--- src/rtl/nco_pkg.sv ---
// rtl/nco_pkg.sv - shared widths, quadrant codes, LFSR constants and slot helper for the serial NCO
package nco_pkg;

   localparam int ACC_W_DEF   = 20;
   localparam int ADDR_W_DEF  = 12;
   localparam int SLICE_W_DEF = 2;

   // Quadrant is the top two phase bits.
   typedef enum logic [1:0] {
      Q1 = 2'b00,
      Q2 = 2'b01,
      Q3 = 2'b10,
      Q4 = 2'b11
   } quad_e;

   // Prefixes placed above the folded fraction for the remapped quadrants.
   localparam logic [1:0] FOLD_Q2_HI = 2'b11;
   localparam logic [1:0] FOLD_Q3_HI = 2'b00;

   // Right-shifting Galois LFSR for x^16+x^14+x^13+x^11+1.
   localparam int          LFSR_W    = 16;
   localparam logic [15:0] LFSR_POLY = 16'hB400;
   localparam logic [15:0] LFSR_SEED = 16'hACE1;

   function automatic int nslot(input int addr_w, input int slice_w);
      return addr_w / slice_w;
   endfunction

endpackage

--- src/rtl/nco_phase_fold.sv ---
// rtl/nco_phase_fold.sv - combinational quadrant fold of a phase word into ROM address plus invert flag
//
// Ports:
//   phase  in   ACC_W   dithered/offset phase word
//   addr   out  ADDR_W  folded address (2 quadrant bits + fraction)
//   inv    out  1       sign-invert flag (quadrants 2 and 3)
module nco_phase_fold
   import nco_pkg::*;
#(
   parameter int ACC_W  = ACC_W_DEF,
   parameter int ADDR_W = ADDR_W_DEF
) (
   input  logic [ACC_W-1:0]  phase,
   output logic [ADDR_W-1:0] addr,
   output logic              inv
);

   quad_e             q;
   logic [ADDR_W-3:0] f;
   logic              unused_phase;

   assign q = quad_e'(phase[ACC_W-1 -: 2]);
   assign f = phase[ACC_W-3 -: ADDR_W-2];

   // Bits below the address field are truncated away.
   assign unused_phase = &{1'b0, phase};

   always_comb begin
      addr = phase[ACC_W-1 -: ADDR_W];
      case (q)
         Q2:      addr = {FOLD_Q2_HI, f};
         Q3:      addr = {FOLD_Q3_HI, f};
         default: addr = phase[ACC_W-1 -: ADDR_W];
      endcase
   end

   assign inv = phase[ACC_W-1] ^ phase[ACC_W-2];

endmodule

--- src/rtl/phase_accumulator_ser.sv ---
// rtl/phase_accumulator_ser.sv - frame-based NCO phase accumulator with serial folded-address output
//
// Optional build macro: PHASE_DITHER_EN adds a 16-bit LFSR dither into the sampled phase.
//
// Ports:
//   clk      in   1        clock
//   rst_n    in   1        synchronous active-low reset
//   En       in   1        run enable; low pauses without losing state
//   FCW      in   ACC_W    new frequency control word
//   FCW_ld   in   1        strobe: capture FCW into shadow
//   FCW_ack  out  1        pulse: shadow FCW has been applied
//   PHS      in   ACC_W    phase offset, sampled at each frame boundary
//   Vld      out  1        frame-boundary strobe
//   Aout     out  SLICE_W  serial address slice, LSB slice first
//   ISout    out  1        sign-invert flag for the current frame
module phase_accumulator_ser
   import nco_pkg::*;
#(
   parameter int ACC_W   = ACC_W_DEF,
   parameter int ADDR_W  = ADDR_W_DEF,
   parameter int SLICE_W = SLICE_W_DEF
) (
   input  logic               clk,
   input  logic               rst_n,
   input  logic               En,
   input  logic [ACC_W-1:0]   FCW,
   input  logic               FCW_ld,
   output logic               FCW_ack,
   input  logic [ACC_W-1:0]   PHS,
   output logic               Vld,
   output logic [SLICE_W-1:0] Aout,
   output logic               ISout
);

   localparam int NSLOT  = nslot(ADDR_W, SLICE_W);
   localparam int SLOT_W = $clog2(NSLOT + 1);
   localparam logic [SLOT_W-1:0] SLOT_LAST = SLOT_W'(NSLOT);
   localparam logic [SLOT_W-1:0] SLOT_RST  = SLOT_W'(NSLOT - 1);

   logic [SLOT_W-1:0] slot;
   logic [ACC_W-1:0]  acc;
   logic [ACC_W-1:0]  fcw_act;
   logic [ACC_W-1:0]  shadow;
   logic              pending;
   logic [ADDR_W-1:0] addr;
   logic              is_q;
   logic              ack_q;

   logic              frame_end;
   logic [ACC_W-1:0]  dith;
   logic [ACC_W-1:0]  phase;
   logic [ADDR_W-1:0] addr_nxt;
   logic              is_nxt;

   assign frame_end = En && (slot == SLOT_LAST);

`ifdef PHASE_DITHER_EN
   localparam int DITH_W = ((ACC_W - ADDR_W) < LFSR_W) ? (ACC_W - ADDR_W) : LFSR_W;

   logic [LFSR_W-1:0] lfsr;

   always_ff @(posedge clk) begin
      if (!rst_n) begin
         lfsr <= LFSR_SEED;
      end else if (frame_end) begin
         lfsr <= (lfsr >> 1) ^ (lfsr[0] ? LFSR_POLY : '0);
      end
   end

   // Only the sampled phase is dithered, never the accumulator.
   always_comb begin
      dith = '0;
      for (int i = 0; i < DITH_W; i++) begin
         dith[i] = lfsr[i];
      end
   end
`else
   assign dith = '0;
`endif

   assign phase = acc + PHS + dith;

   nco_phase_fold #(
      .ACC_W  (ACC_W),
      .ADDR_W (ADDR_W)
   ) u_fold (
      .phase (phase),
      .addr  (addr_nxt),
      .inv   (is_nxt)
   );

   always_ff @(posedge clk) begin
      if (!rst_n) begin
         slot    <= SLOT_RST;
         acc     <= '0;
         fcw_act <= '0;
         shadow  <= '0;
         pending <= 1'b0;
         addr    <= '0;
         is_q    <= 1'b0;
         ack_q   <= 1'b0;
      end else begin
         // ack_q is held while paused so the pulse is not lost across a pause.
         if (En) begin
            ack_q <= frame_end && pending;
            if (frame_end) begin
               slot <= '0;
               addr <= addr_nxt;
               is_q <= is_nxt;
               if (pending) begin
                  acc     <= acc + shadow;
                  fcw_act <= shadow;
                  pending <= 1'b0;
               end else begin
                  acc <= acc + fcw_act;
               end
            end else begin
               slot <= slot + SLOT_W'(1);
            end
         end
         // Placed last so a strobe coincident with the frame boundary re-arms pending.
         if (FCW_ld) begin
            shadow  <= FCW;
            pending <= 1'b1;
         end
      end
   end

   always_comb begin
      Aout = '0;
      if (En) begin
         for (int s = 0; s < NSLOT; s++) begin
            if (slot == SLOT_W'(s)) begin
               Aout = addr[s*SLICE_W +: SLICE_W];
            end
         end
      end
   end

   assign Vld     = frame_end;
   assign FCW_ack = ack_q && En;
   assign ISout   = is_q;

endmodule

--- config.mk ---
export PLATFORM = ihp-sg13g2
export DESIGN_NAME = phase_accumulator_ser
export DESIGN_NICKNAME = d
export VERILOG_FILES = /design/src/rtl/nco_pkg.sv /design/src/rtl/nco_phase_fold.sv /design/src/rtl/phase_accumulator_ser.sv
export SDC_FILE = /design/constraint.sdc
export NUM_CORES = 1
export LEC_CHECK = 0
export BUFFER_PORTS_ARGS = -buffer_cell sg13g2_buf_2
export CORE_MARGIN = 22
export CORE_UTILIZATION = 49
export CTS_CLUSTER_DIAMETER = 60
export DETAILED_ROUTE_END_ITERATION = 8
export PLACE_DENSITY_LB_ADDON = 0.25
export SLEW_MARGIN = 20
export SYNTH_ARGS = -nofsm -noshare
export SYNTH_HDL_FRONTEND = slang
export SYNTH_SLANG_ARGS = --single-unit
--- constraint.sdc ---
create_clock -name clk -period 1.8 [get_ports clk]
set_input_delay 0.09 -clock clk [delete_from_list [all_inputs] [get_ports clk]]
set_output_delay 0.09 -clock clk [all_outputs]
set_load 0.05 [all_outputs]
Word level (Yosys, flattened, before mapping)
Index checks and enable logic that the tools add are counted.

word-level totals
  flip-flop bits (word level) = 78
  word-level logic and storage cells = 43
  bits of input ports = 44
  output and inout bits = 5

operators by class
  bitwise gates (word level) = 1
  multiplexer cells = 13
  $add $sub $neg = 4
  equality and inequality tests = 8
  reductions and logical operators = 9

operators with widths
  operator             number
  $add 20x20->20       3
  $pmux 12 s2          1
  $mux 20              1
  $mux 2               7
  $eq 3x3->1 const B   3
  $eq 3x2->1 const B   2
  $reduce_and 2->1     2
  $reduce_bool 2->1    2
  $add 3x1->3 const B  1
  $eq 3x1->1 const B   1
  $logic_and 1x1->1    3
  $logic_not 3->1      1
  $mux 1               3
  $mux 3               1
  $reduce_and 3->1     1
  $eq 2x1->1 const B   1
  $eq 2x2->1 const B   1
  $xor 1x1->1          1

Longest topological paths before layout
Gate-level depths: netlist of run 1.

  depth after elaboration = 8
  gate-level depth with buffers = 14

By module
Synthesis of run 1 repeated with hierarchy kept, for this count alone.

second synthesis, totals
  cells, all modules = 712
  area total of the unflattened synthesis = 10234.4 µm²

modules (own cells, without submodules)
  module                 sequential area each (µm²)  area each (µm²)  times used  cells each
  phase_accumulator_ser  3821.1                      10132.8          1           699
  nco_phase_fold         0.0                         101.6            1           13

Worst setup path after synthesis of run 1
No wires, ideal clock.

  kind = reg2reg
  start = reg pending
  end = reg acc[18]
  setup slack = -28 ps
  arrival = 1706 ps
  stages on the path, launching flop included = 14
  period minus slack after synthesis = 1828 ps
  path through = dfrbpq_1 buf_8 buf_16 mux2_2 a22oi_1 o21ai_1 a21oi_2 nor3_2 nor4_2 o21ai_1 a221oi_1 xor2_1 nor2_1 mux2_1

between the ends
  cells in the longest elaborated chain, start to end = 1

RTL lines
  element                   RTL line                      source
  start: declaration        phase_accumulator_ser.sv:44   logic pending;
  start signal: assignment  phase_accumulator_ser.sv:98   pending <= 1'b0;
  start signal: assignment  phase_accumulator_ser.sv:113  pending <= 1'b0;
  start signal: assignment  phase_accumulator_ser.sv:124  pending <= 1'b1;
  $mux 20                   phase_accumulator_ser.sv:110  if (pending) begin
  end signal: assignment    phase_accumulator_ser.sv:111  acc <= acc + shadow;
  end signal: assignment    phase_accumulator_ser.sv:115  acc <= acc + fcw_act;
  end: declaration          phase_accumulator_ser.sv:41   logic [ACC_W-1:0] acc;

No other way between the ends.
A chain may end at the register's enable or synchronous reset.

Final worst setup path of run 1
  start = reg pending
  end = reg acc[14]

Same word-level chain as after synthesis.

==> results.toml, run 1 <==
[sta]
fmax_mhz = 518
clock_skew_ns = 0.00621
finalSetupViolCount = 6
hold_ws_ns = 0.0264
max_slew_margin_pct = 89.9
rsz0062_at_grt = "true"
final_max_slew_viol_count = 0
worstMarginPinSlew_ns = 0.252
fin_crit_ns = 1.93
drv_fanout = 1
timing.final.hold_violations = 0
finalWorstSetupSlack_ns = -0.129
fin_crit_sh_pct = 107

[floorplanning]
pin_count = 49
std_cell_rows = 37
initial_core_util_pct = 49.5
die_width_um = 185
core_region_area_mm2 = 0.0197
die_height_um = 185
tap-cell-count = 0
die-area_mm2 = 0.0342

[clocking]
cts_tree = "done"
numCtsBuffers = 17
ctsRootBufferMaster = "buf_8"
clockBufferDepth = 2
clock_latency_ns = 0.30
cts_sinks = 77
clk_pin_slew_ns = 0.03
cts-htree-levels = 4

[setup_path]
critPathCaptureType = "register"
crit_arrival_ns = 2.10
crit_path_start_kind = "register"
crit_fanout = 5
path_class = "reg -> reg"
r2r_start = "pending$_SDFFE_PN0P_"
cp.required_ns = 1.97
crit_path_start = "pending$_SDFFE_PN0P_"

[route]
wl_metal2_um = 10400
viasPerCell = 5.45
postRouteAntennaNets = 0
avgRoutedWirePerCell_um = 20.2
drcViolationCount = 0
dr_wl_metal3_um = 7690
num_vias = 5068
wirelength_um = 18800
first_pass_iters = 4
drt_iter0_markers = 269
wl_metal4_um = 703

[final_layout]
syn_to_final_growth_pct = 28.2
fill_cells = 1050
antenna_cells = 0
drive_gt1_share_pct = 13.7
nNetsFinal = 973

[placed_design]
port-buffer-count = 48
dpl.hpwl_um = 14500
place_congestion = 0.503
place_ws_ns = -0.248

[power_and_ir_drop]
fin_total_pwr_uw = 4610
leakagePower_uw = 0.518
peakVddDrop_mv = 21.9
power_density_mw_per_mm2 = 370

[global_routing]
grt_overflow = 0
grtUsageTotal_pct = 7.49
grt_max_degree = 17
antenna_found_initial = 0
grt_first_pass_wirelength_um = 29900
grt_pass1_vias = 5180

[run]
drv_cap = 0

[worst_hold_path]
hold_class = "in -> reg"
hp-start = "FCW_ld"

[synthesis]
post-synth-top-count-cell = "nand2_1"
ys_ff_latch = 77
synth_top_cell_area_share_pct = 38.8
synth_top_cell_by_area = "dfrbpq_1"
syn_inst = 683
yosysUniqueCellTypes = 36
netlist_area_mm2 = 0.00973
synth-seq-area-share_pct = 38.8
synth_ff_type = "dfrbpq_1"
avgSynthCellArea_um2 = 14.2
ys_top_cells_by_area = "dfrbpq_1, a21oi_1, nand2_1"
ys_top_cells_by_count = "nand2_1, nor2_1, dfrbpq_1"
ys_warn_count = 1

[outcome]
violations = "max-fanout violations, negative setup slack"
status = "finished with violations"
registers in the layout, summed over array words and instances, names as in the netlist:
register and flops:
ack_q 1, pending 1, ISout 1, slot 3, addr 11, shadow 20
fcw_act 20, acc 20
logic make-up after synthesis:
group / synth area share, %
AND/OR/NAND/NOR: 27.8
AO/OA/AOI/OAI: 14.0
flip-flops: 38.8
buffers and inverters: 6.77
XOR/XNOR: 7.91
multiplexers: 4.68
other: 0.0746
routing by layer:
layer   GRT usage (%)  share of wire [%]  up-vias
Metal1              -                  -     2773
Metal3           11.4                 41      119
Metal2           19.4                 55     2176
Metal5              0                  0        -
Metal4         0.0932                3.7        0
timing repair:
item	CTS	global route
hold buffers	21	0
resized for setup	13	26
setup endpoints to repair	8	20
endpoints found under the hold margin	21	0
setup buffers	14	10
pin swaps	23	23
through the flow:
step / std cells / utilization [%] / TNS [ns] / cell area (µm²)
after floorplan: 759 / - / 0 / 10300
after global placement: 869 / 56.2 / -0.333 / 11000
after detailed placement: 869 / 56.2 / -1.05 / 11000
after CTS: 922 / 62.6 / -0.204 / 12300
after global routing: 930 / 63.4 / -2.60 / 12500
final: 930 / 63.4 / -0.542 / 12500
layout by cell type (no fill, tap or decap), drive strengths merged, types with 6 or more instances in the layout:
master         n
a21o          12
a21oi         77
a221oi         8
a22oi         13
and2          22
buf          204
dfrbpq        77
dlygate4sd3   21
inv           19
mux2          24
nand2         87
nand2b        29
nand3         34
nand3b         8
nand4          8
nor2          80
nor2b          6
nor3          14
nor4          11
o21ai         27
or2           13
tiehi         77
xnor2         38
xor2          15
worst max-delay path, cell delays in order, from the launching register on:
cell,delay (ns)
dfrbpq_2,0.22
mux2_2,0.20
and2_1,0.09
nor4_2,0.24
buf_1,0.13
nand3b_1,0.08
a21o_1,0.15
a21oi_2,0.11
nor4_1,0.10
nor3_2,0.15
nand4_1,0.13
a21o_1,0.15
nand4_1,0.05
path summary, 6_finish.rpt:
path	end	slack, ns	depth (start not counted)
worst max register to register	acc[14]$_SDFFE_PN0P_	-0.13	12
worst max-delay path	acc[14]$_SDFFE_PN0P_	-0.13	12
worst min-delay path	shadow[6]$_SDFFE_PN0P_	0.03	3
worst min register to register	fcw_act[9]$_SDFFE_PN0P_	0.30	2
power breakdown:
part / switching [µW] / internal [µW]
sequential: 23.1 / 2360
combinational: 174 / 165
clock: 559 / 1330
total: 756 / 3860
layout make-up:
| type | instances | area (µm²) | share of cell area [%] |
|---|---|---|---|
| Clock buffer | 17 | 749 | 6.01 |
| Clock inverter | 3 | 16.3 | 0.131 |
| Multi-Input combinational cell | 532 | 5410 | 43.4 |
| Timing Repair Buffer | 208 | 1870 | 14.9 |
| Inverter | 16 | 94.3 | 0.756 |
| Tie cell | 77 | 559 | 4.48 |
| Sequential cell | 77 | 3780 | 30.3 |
(Power assumes the default switching activity.)
==> run 2: changes to the inputs <==
--- a/config.mk
+++ b/config.mk
@@ -8,9 +8,10 @@
 export BUFFER_PORTS_ARGS = -buffer_cell sg13g2_buf_2
 export CORE_MARGIN = 22
 export CORE_UTILIZATION = 49
+export CTS_BUF_LIST = sg13g2_buf_8 sg13g2_buf_16
 export CTS_CLUSTER_DIAMETER = 60
 export DETAILED_ROUTE_END_ITERATION = 8
-export PLACE_DENSITY_LB_ADDON = 0.25
+export PLACE_DENSITY_LB_ADDON = 0.05
 export SLEW_MARGIN = 20
 export SYNTH_ARGS = -nofsm -noshare
 export SYNTH_HDL_FRONTEND = slang
==> run 2 against run 1 <==
Critical path depth is 1 higher. The flow still finishes with violations (max-fanout violations, negative setup slack). Clock skew is 0.0022 ns lower. Cell count is 0.43% higher. Critical endpoint is now acc[17]$_SDFFE_PN0P_. Highest routed layer unchanged. Sequential power hardly changed.
==> results.toml, run 2 (same netlist as run 1, synthesis figures left out) <==
[final_layout]
antenna_cells = 0
nNetsFinal = 977
drive_gt1_share_pct = 13.9
most-common-layout-cells = "buf_1, nand2_1, tiehi"
syn_to_final_growth_pct = 28.8
layout_commonest_cell = "buf_1"
top_regs = "acc x20, fcw_act x20, shadow x20"
final_cells = 934

[clocking]
clock_latency_ns = 0.29
clk_pin_slew_ns = 0.03
cts-htree-levels = 4
ctsRootBufferMaster = "buf_8"
cts_tree = "done"
cts_sinks = 77
clockBufferDepth = 2
numCtsBuffers = 17

[setup_path]
critPathCaptureType = "register"
r2r_slack_ns = -0.10
crit_path_start_kind = "register"
crit_fanout = 4
cpMaxStageDelayCell = "dfrbpq_2"
slowest_delay_ns = 0.21
crit_top_cell = "buf_2"
path_class = "reg -> reg"
cp.required_ns = 1.97
crit_arrival_ns = 2.07
path_cells = "mux2_2, and2_1, nor4_2, buf_2, and3_1, nor4_2, buf_2, o21ai_1, buf_2, a21oi_2, xor2_1, or3_1, a21oi_1"

[global_routing]
antenna_found_initial = 0
grt_max_degree = 17
grt_overflow = 0
grt_use_metal2_pct = 19.1
metal4_usage_pct = 0.173
grtUsageTotal_pct = 7.59
grt_first_pass_wirelength_um = 30200
grt.busiest_layer = "Metal2"
grt_pass1_vias = 5168
use_metal3_pct = 11.9

[sta]
fin_crit_ns = 1.90
finalWorstSetupSlack_ns = -0.105
drv_fanout = 1
fmax_mhz = 525
rsz0062_at_grt = "true"
clock_skew_ns = 0.00399
finalSetupViolCount = 7
max_slew_margin_pct = 89.5
hold_ws_ns = 0.0581
worstMarginPinSlew_ns = 0.264
fin_crit_sh_pct = 106
timing.final.hold_violations = 0
setup_tns_ns = -0.522
final_max_slew_viol_count = 0

[outcome]
status = "finished with violations"
violations = "max-fanout violations, negative setup slack"

[floorplanning]
std_cell_rows = 37
die-area_mm2 = 0.0342
core_region_area_mm2 = 0.0197
die_width_um = 185
initial_core_util_pct = 49.5
die_height_um = 185
tap-cell-count = 0
pin_count = 49

[placed_design]
post-place-cells = 865
place_ws_ns = -0.120
port-buffer-count = 48
place_congestion = 0.504
dpl.hpwl_um = 13800

[route]
wirelength_um = 18800
drt_iter0_markers = 234
avgRoutedWirePerCell_um = 20.1
viasPerCell = 5.51
drcViolationCount = 0
first_pass_iters = 4
num_vias = 5150
postRouteAntennaNets = 0

[power_and_ir_drop]
netSwitchingPower_uw = 768
p_seq_share_pct = 51.5
fin_total_pwr_uw = 4630
leakagePower_uw = 0.512
p_sw_share_pct = 16.6
power_density_mw_per_mm2 = 369
peakVddDrop_mv = 8.38
pwr-share-clk_pct = 41.2
p_int_uw = 3860
power_frac_comb_pct = 7.3

[run]
drv_cap = 0

[worst_hold_path]
hold_class = "in -> reg"
==> run 2: cell count changes in the layout (fill, tap and decap cells not counted), moves of 2 or more <==
cell,previous run,this run
nor3_2,7,5
buf_2,60,67
dlygate4sd3_1,21,23
nor4_1,8,6
nor3_1,7,9
buf_1,123,118
a21oi_1,68,71
inv_1,17,19
nor4_2,3,5
a21oi_2,9,6
==> run 2: repair_timing <==
| item | in CTS | in global routing |
|---|---|---|
| setup buffers | 14 | 13 |
| hold buffers | 23 | 0 |
| pin swaps | 21 | 36 |
| setup endpoints to repair | 7 | 16 |
| resized for setup | 8 | 27 |
| endpoints found under the hold margin | 21 | 0 |
==> run 2: cell type report <==
type	instances	area (µm²)
clock inverters	3	16.3
flip-flops and latches	77	3780
repair buffers	212	1930
multi-input cells	532	5410
fillers	1055	7140
clock buffers	17	749
inverters	16	87.1
tie cells	77	559
==> run 2: path summary, 6_finish.rpt <==
kind,startpoint,endpoint,depth (start not counted)
worst max-delay path,pending$_SDFFE_PN0P_,acc[17]$_SDFFE_PN0P_,13
worst min register to register,ISout$_SDFFE_PN0P_,ISout$_SDFFE_PN0P_,2
worst max register to register,pending$_SDFFE_PN0P_,acc[17]$_SDFFE_PN0P_,13
worst min-delay path,FCW_ld,shadow[0]$_SDFFE_PN0P_,3
==> run 2: critical path: cells and delay by family, from the launching register on <==
family	cells	cell delay (ns)
buffers and inverters	3	0.35
AOI/OAI and AO/OA	3	0.29
xor gates and xnor gates	1	0.12
and+or+nand+nor	5	0.60
muxes	1	0.20
DFF	1	0.21
==> run 2: metal layers <==
layer,vias to the layer above,wire (µm)
Metal1,2792,-
Metal2,2232,9990
Metal3,126,8130
Metal4,0,665
Metal5,-,0
==> run 2: power groups by stage <==
stage / Combinational, µW / Clock (µW) / Sequential [µW]
floorplan: 212 / 0 / 2390
CTS: 327 / 1940 / 2380
global route: 374 / 2010 / 2380
finish: 338 / 1910 / 2380
global placement: 282 / 0 / 2400
detailed placement: 288 / 0 / 2400
==> run 2: per-stage QoR <==
| stage | instance area [µm²] | util [%] |
|---|---|---|
| after global routing | 12500 | 63.7 |
| after global placement | 11000 | 56.2 |
| after floorplan | 10300 | - |
| after CTS | 12300 | 62.7 |
| after detailed placement | 11000 | 56.2 |
| final | 12500 | 63.7 |
==> run 3: changes to the inputs <==
--- a/config.mk
+++ b/config.mk
@@ -12,7 +12,9 @@
 export CTS_CLUSTER_DIAMETER = 60
 export DETAILED_ROUTE_END_ITERATION = 8
 export PLACE_DENSITY_LB_ADDON = 0.05
+export REMOVE_ABC_BUFFERS = 1
 export SLEW_MARGIN = 20
 export SYNTH_ARGS = -nofsm -noshare
 export SYNTH_HDL_FRONTEND = slang
+export SYNTH_HIERARCHICAL = 1
 export SYNTH_SLANG_ARGS = --single-unit
==> run 3 against run 2 <==
Cell area increased by 1.7%. Clock skew is 0.0011 ns higher. Largest cell class unchanged. Setup slack got worse by 0.38 ns. The run still ends with max-fanout violations, negative setup slack unresolved. Area after synthesis grew 2.2%. Hold slack lost 0.025 ns. Largest power group unchanged. Combinational power fell by 3%. Sequential power barely moved.
==> results.toml, run 3 <==
[sta]
fin_crit_ns = 2.29
clock_skew_ns = 0.00508
finalSetupViolCount = 17
rsz0062_at_grt = "true"
finalWorstSetupSlack_ns = -0.487
fmax_mhz = 437
hold_ws_ns = 0.0327
drv_fanout = 1
fin_crit_sh_pct = 127
max_slew_margin_pct = 90.4
final_max_slew_viol_count = 0
worstMarginPinSlew_ns = 0.241
timing.final.hold_violations = 0

[final_layout]
drive_gt1_share_pct = 14.0
fin_util_pct = 64.1
top_regs = "acc x20, fcw_act x20, shadow x20"
final_cells = 955
antenna_cells = 0
fill_cells = 1088
most-common-layout-cells = "buf_1, nand2_1, tiehi"
syn_to_final_growth_pct = 28.1
nNetsFinal = 999
layout_commonest_cell = "buf_1"
final_area_mm2 = 0.0127

[route]
num_vias = 5177
drcViolationCount = 0
drt_iter0_markers = 227
avgRoutedWirePerCell_um = 19.4
dr_wl_metal3_um = 8080
postRouteAntennaNets = 0
first_pass_iters = 4
viasPerCell = 5.42
wl_metal2_um = 9920
wl_metal4_um = 494
wirelength_um = 18500

[worst_hold_path]
hold_class = "in -> reg"

[clocking]
cts-htree-levels = 4
ctsRootBufferMaster = "buf_8"
cts_tree = "done"
clock_latency_ns = 0.29
clockBufferDepth = 2
cts_sinks = 78
clk_pin_slew_ns = 0.03
numCtsBuffers = 17

[power_and_ir_drop]
peakVddDrop_mv = 9.92
leakagePower_uw = 0.511
power_density_mw_per_mm2 = 364
fin_total_pwr_uw = 4640

[placed_design]
dpl.hpwl_um = 14200
place_congestion = 0.480
post-place-cells = 887
port-buffer-count = 48
placed_area_mm2 = 0.0112

[synthesis]
netlist_area_mm2 = 0.00995
syn_inst = 689
avgSynthCellArea_um2 = 14.4
ys_warn_count = 4

[floorplanning]
initial_core_util_pct = 50.1
die-area_mm2 = 0.0348
die_width_um = 186
std_cell_rows = 37
tap-cell-count = 0
core_region_area_mm2 = 0.0199
pin_count = 49
die_height_um = 186

[setup_path]
crit_arrival_ns = 2.46
critPathCaptureType = "register"
crit_path_start_kind = "register"
cp.required_ns = 1.97
crit_fanout = 8
path_class = "reg -> reg"

[global_routing]
antenna_found_initial = 0
grt_max_degree = 17
grtUsageTotal_pct = 7.32
grt_pass1_vias = 5156
grt_overflow = 0
grt_first_pass_wirelength_um = 29700

[run]
drv_cap = 0

[outcome]
violations = "max-fanout violations, negative setup slack"
status = "finished with violations"
run 3: stage by stage:
stage / setup TNS [ns] / setup slack, ns
global route: -7.33 / -0.616
floorplan: -24.28 / -0.916
CTS: -3.59 / -0.398
global placement: -3.32 / -0.422
detailed placement: -4.40 / -0.518
finish: -4.30 / -0.487
run 3: final timing paths:
kind / slack (ns) / depth (start not counted) / end / startpoint
worst max register to register: -0.49 / 15 / acc[16]$_SDFFE_PN0P_ / pending$_SDFFE_PN0P_
worst min register to register: 0.29 / 2 / fcw_act[9]$_SDFFE_PN0P_ / fcw_act[9]$_SDFFE_PN0P_
worst max-delay path: -0.49 / 15 / acc[16]$_SDFFE_PN0P_ / pending$_SDFFE_PN0P_
worst min-delay path: 0.03 / 3 / ack_q$_SDFFE_PN0P_ / En
run 3: critical path: stages (launching register included):
cell and delay, ns:
dfrbpq_2 0.20, buf_8 0.09, mux2_2 0.18, o21ai_1 0.10
a221oi_1 0.13, buf_1 0.10, a221oi_1 0.16, or4_2 0.16
a22oi_1 0.09, or4_2 0.27, buf_4 0.09, a21oi_2 0.07
a221oi_1 0.11, or3_1 0.18, a21oi_2 0.07, mux2_1 0.16
run 3: repair_timing:
item                       4_1_cts  5_1_grt
hold endpoints to repair        22        0
pin swaps                       35       43
setup endpoints to repair       16       22
hold buffers                    23        0
resized for setup               21       23
setup buffers                   21       13
run 3: layout make-up:
type | count | area, µm² | share of cell area [%]
Clock buffer | 17 | 749 | 5.88
Clock inverter | 2 | 10.9 | 0.0854
Inverter | 16 | 92.5 | 0.726
Multi-Input combinational cell | 528 | 5350 | 42.0
Sequential cell | 78 | 3830 | 30.0
Tie cell | 78 | 566 | 4.44
Timing Repair Buffer | 236 | 2140 | 16.8
run 3: layer usage:
metal   part of all wire (%)  vias up  global-route usage [%]
Metal2                    54     2274                    18.0
Metal5                 0.011        -                       0
Metal3                    44       84                    11.9
Metal1                     -     2817                       -
Metal4                   2.7        2                  0.0527
run 3: power by group:
group / internal [µW] / switching, µW
Combinational: 159 / 168
Clock: 1330 / 575
Sequential: 2380 / 18.2
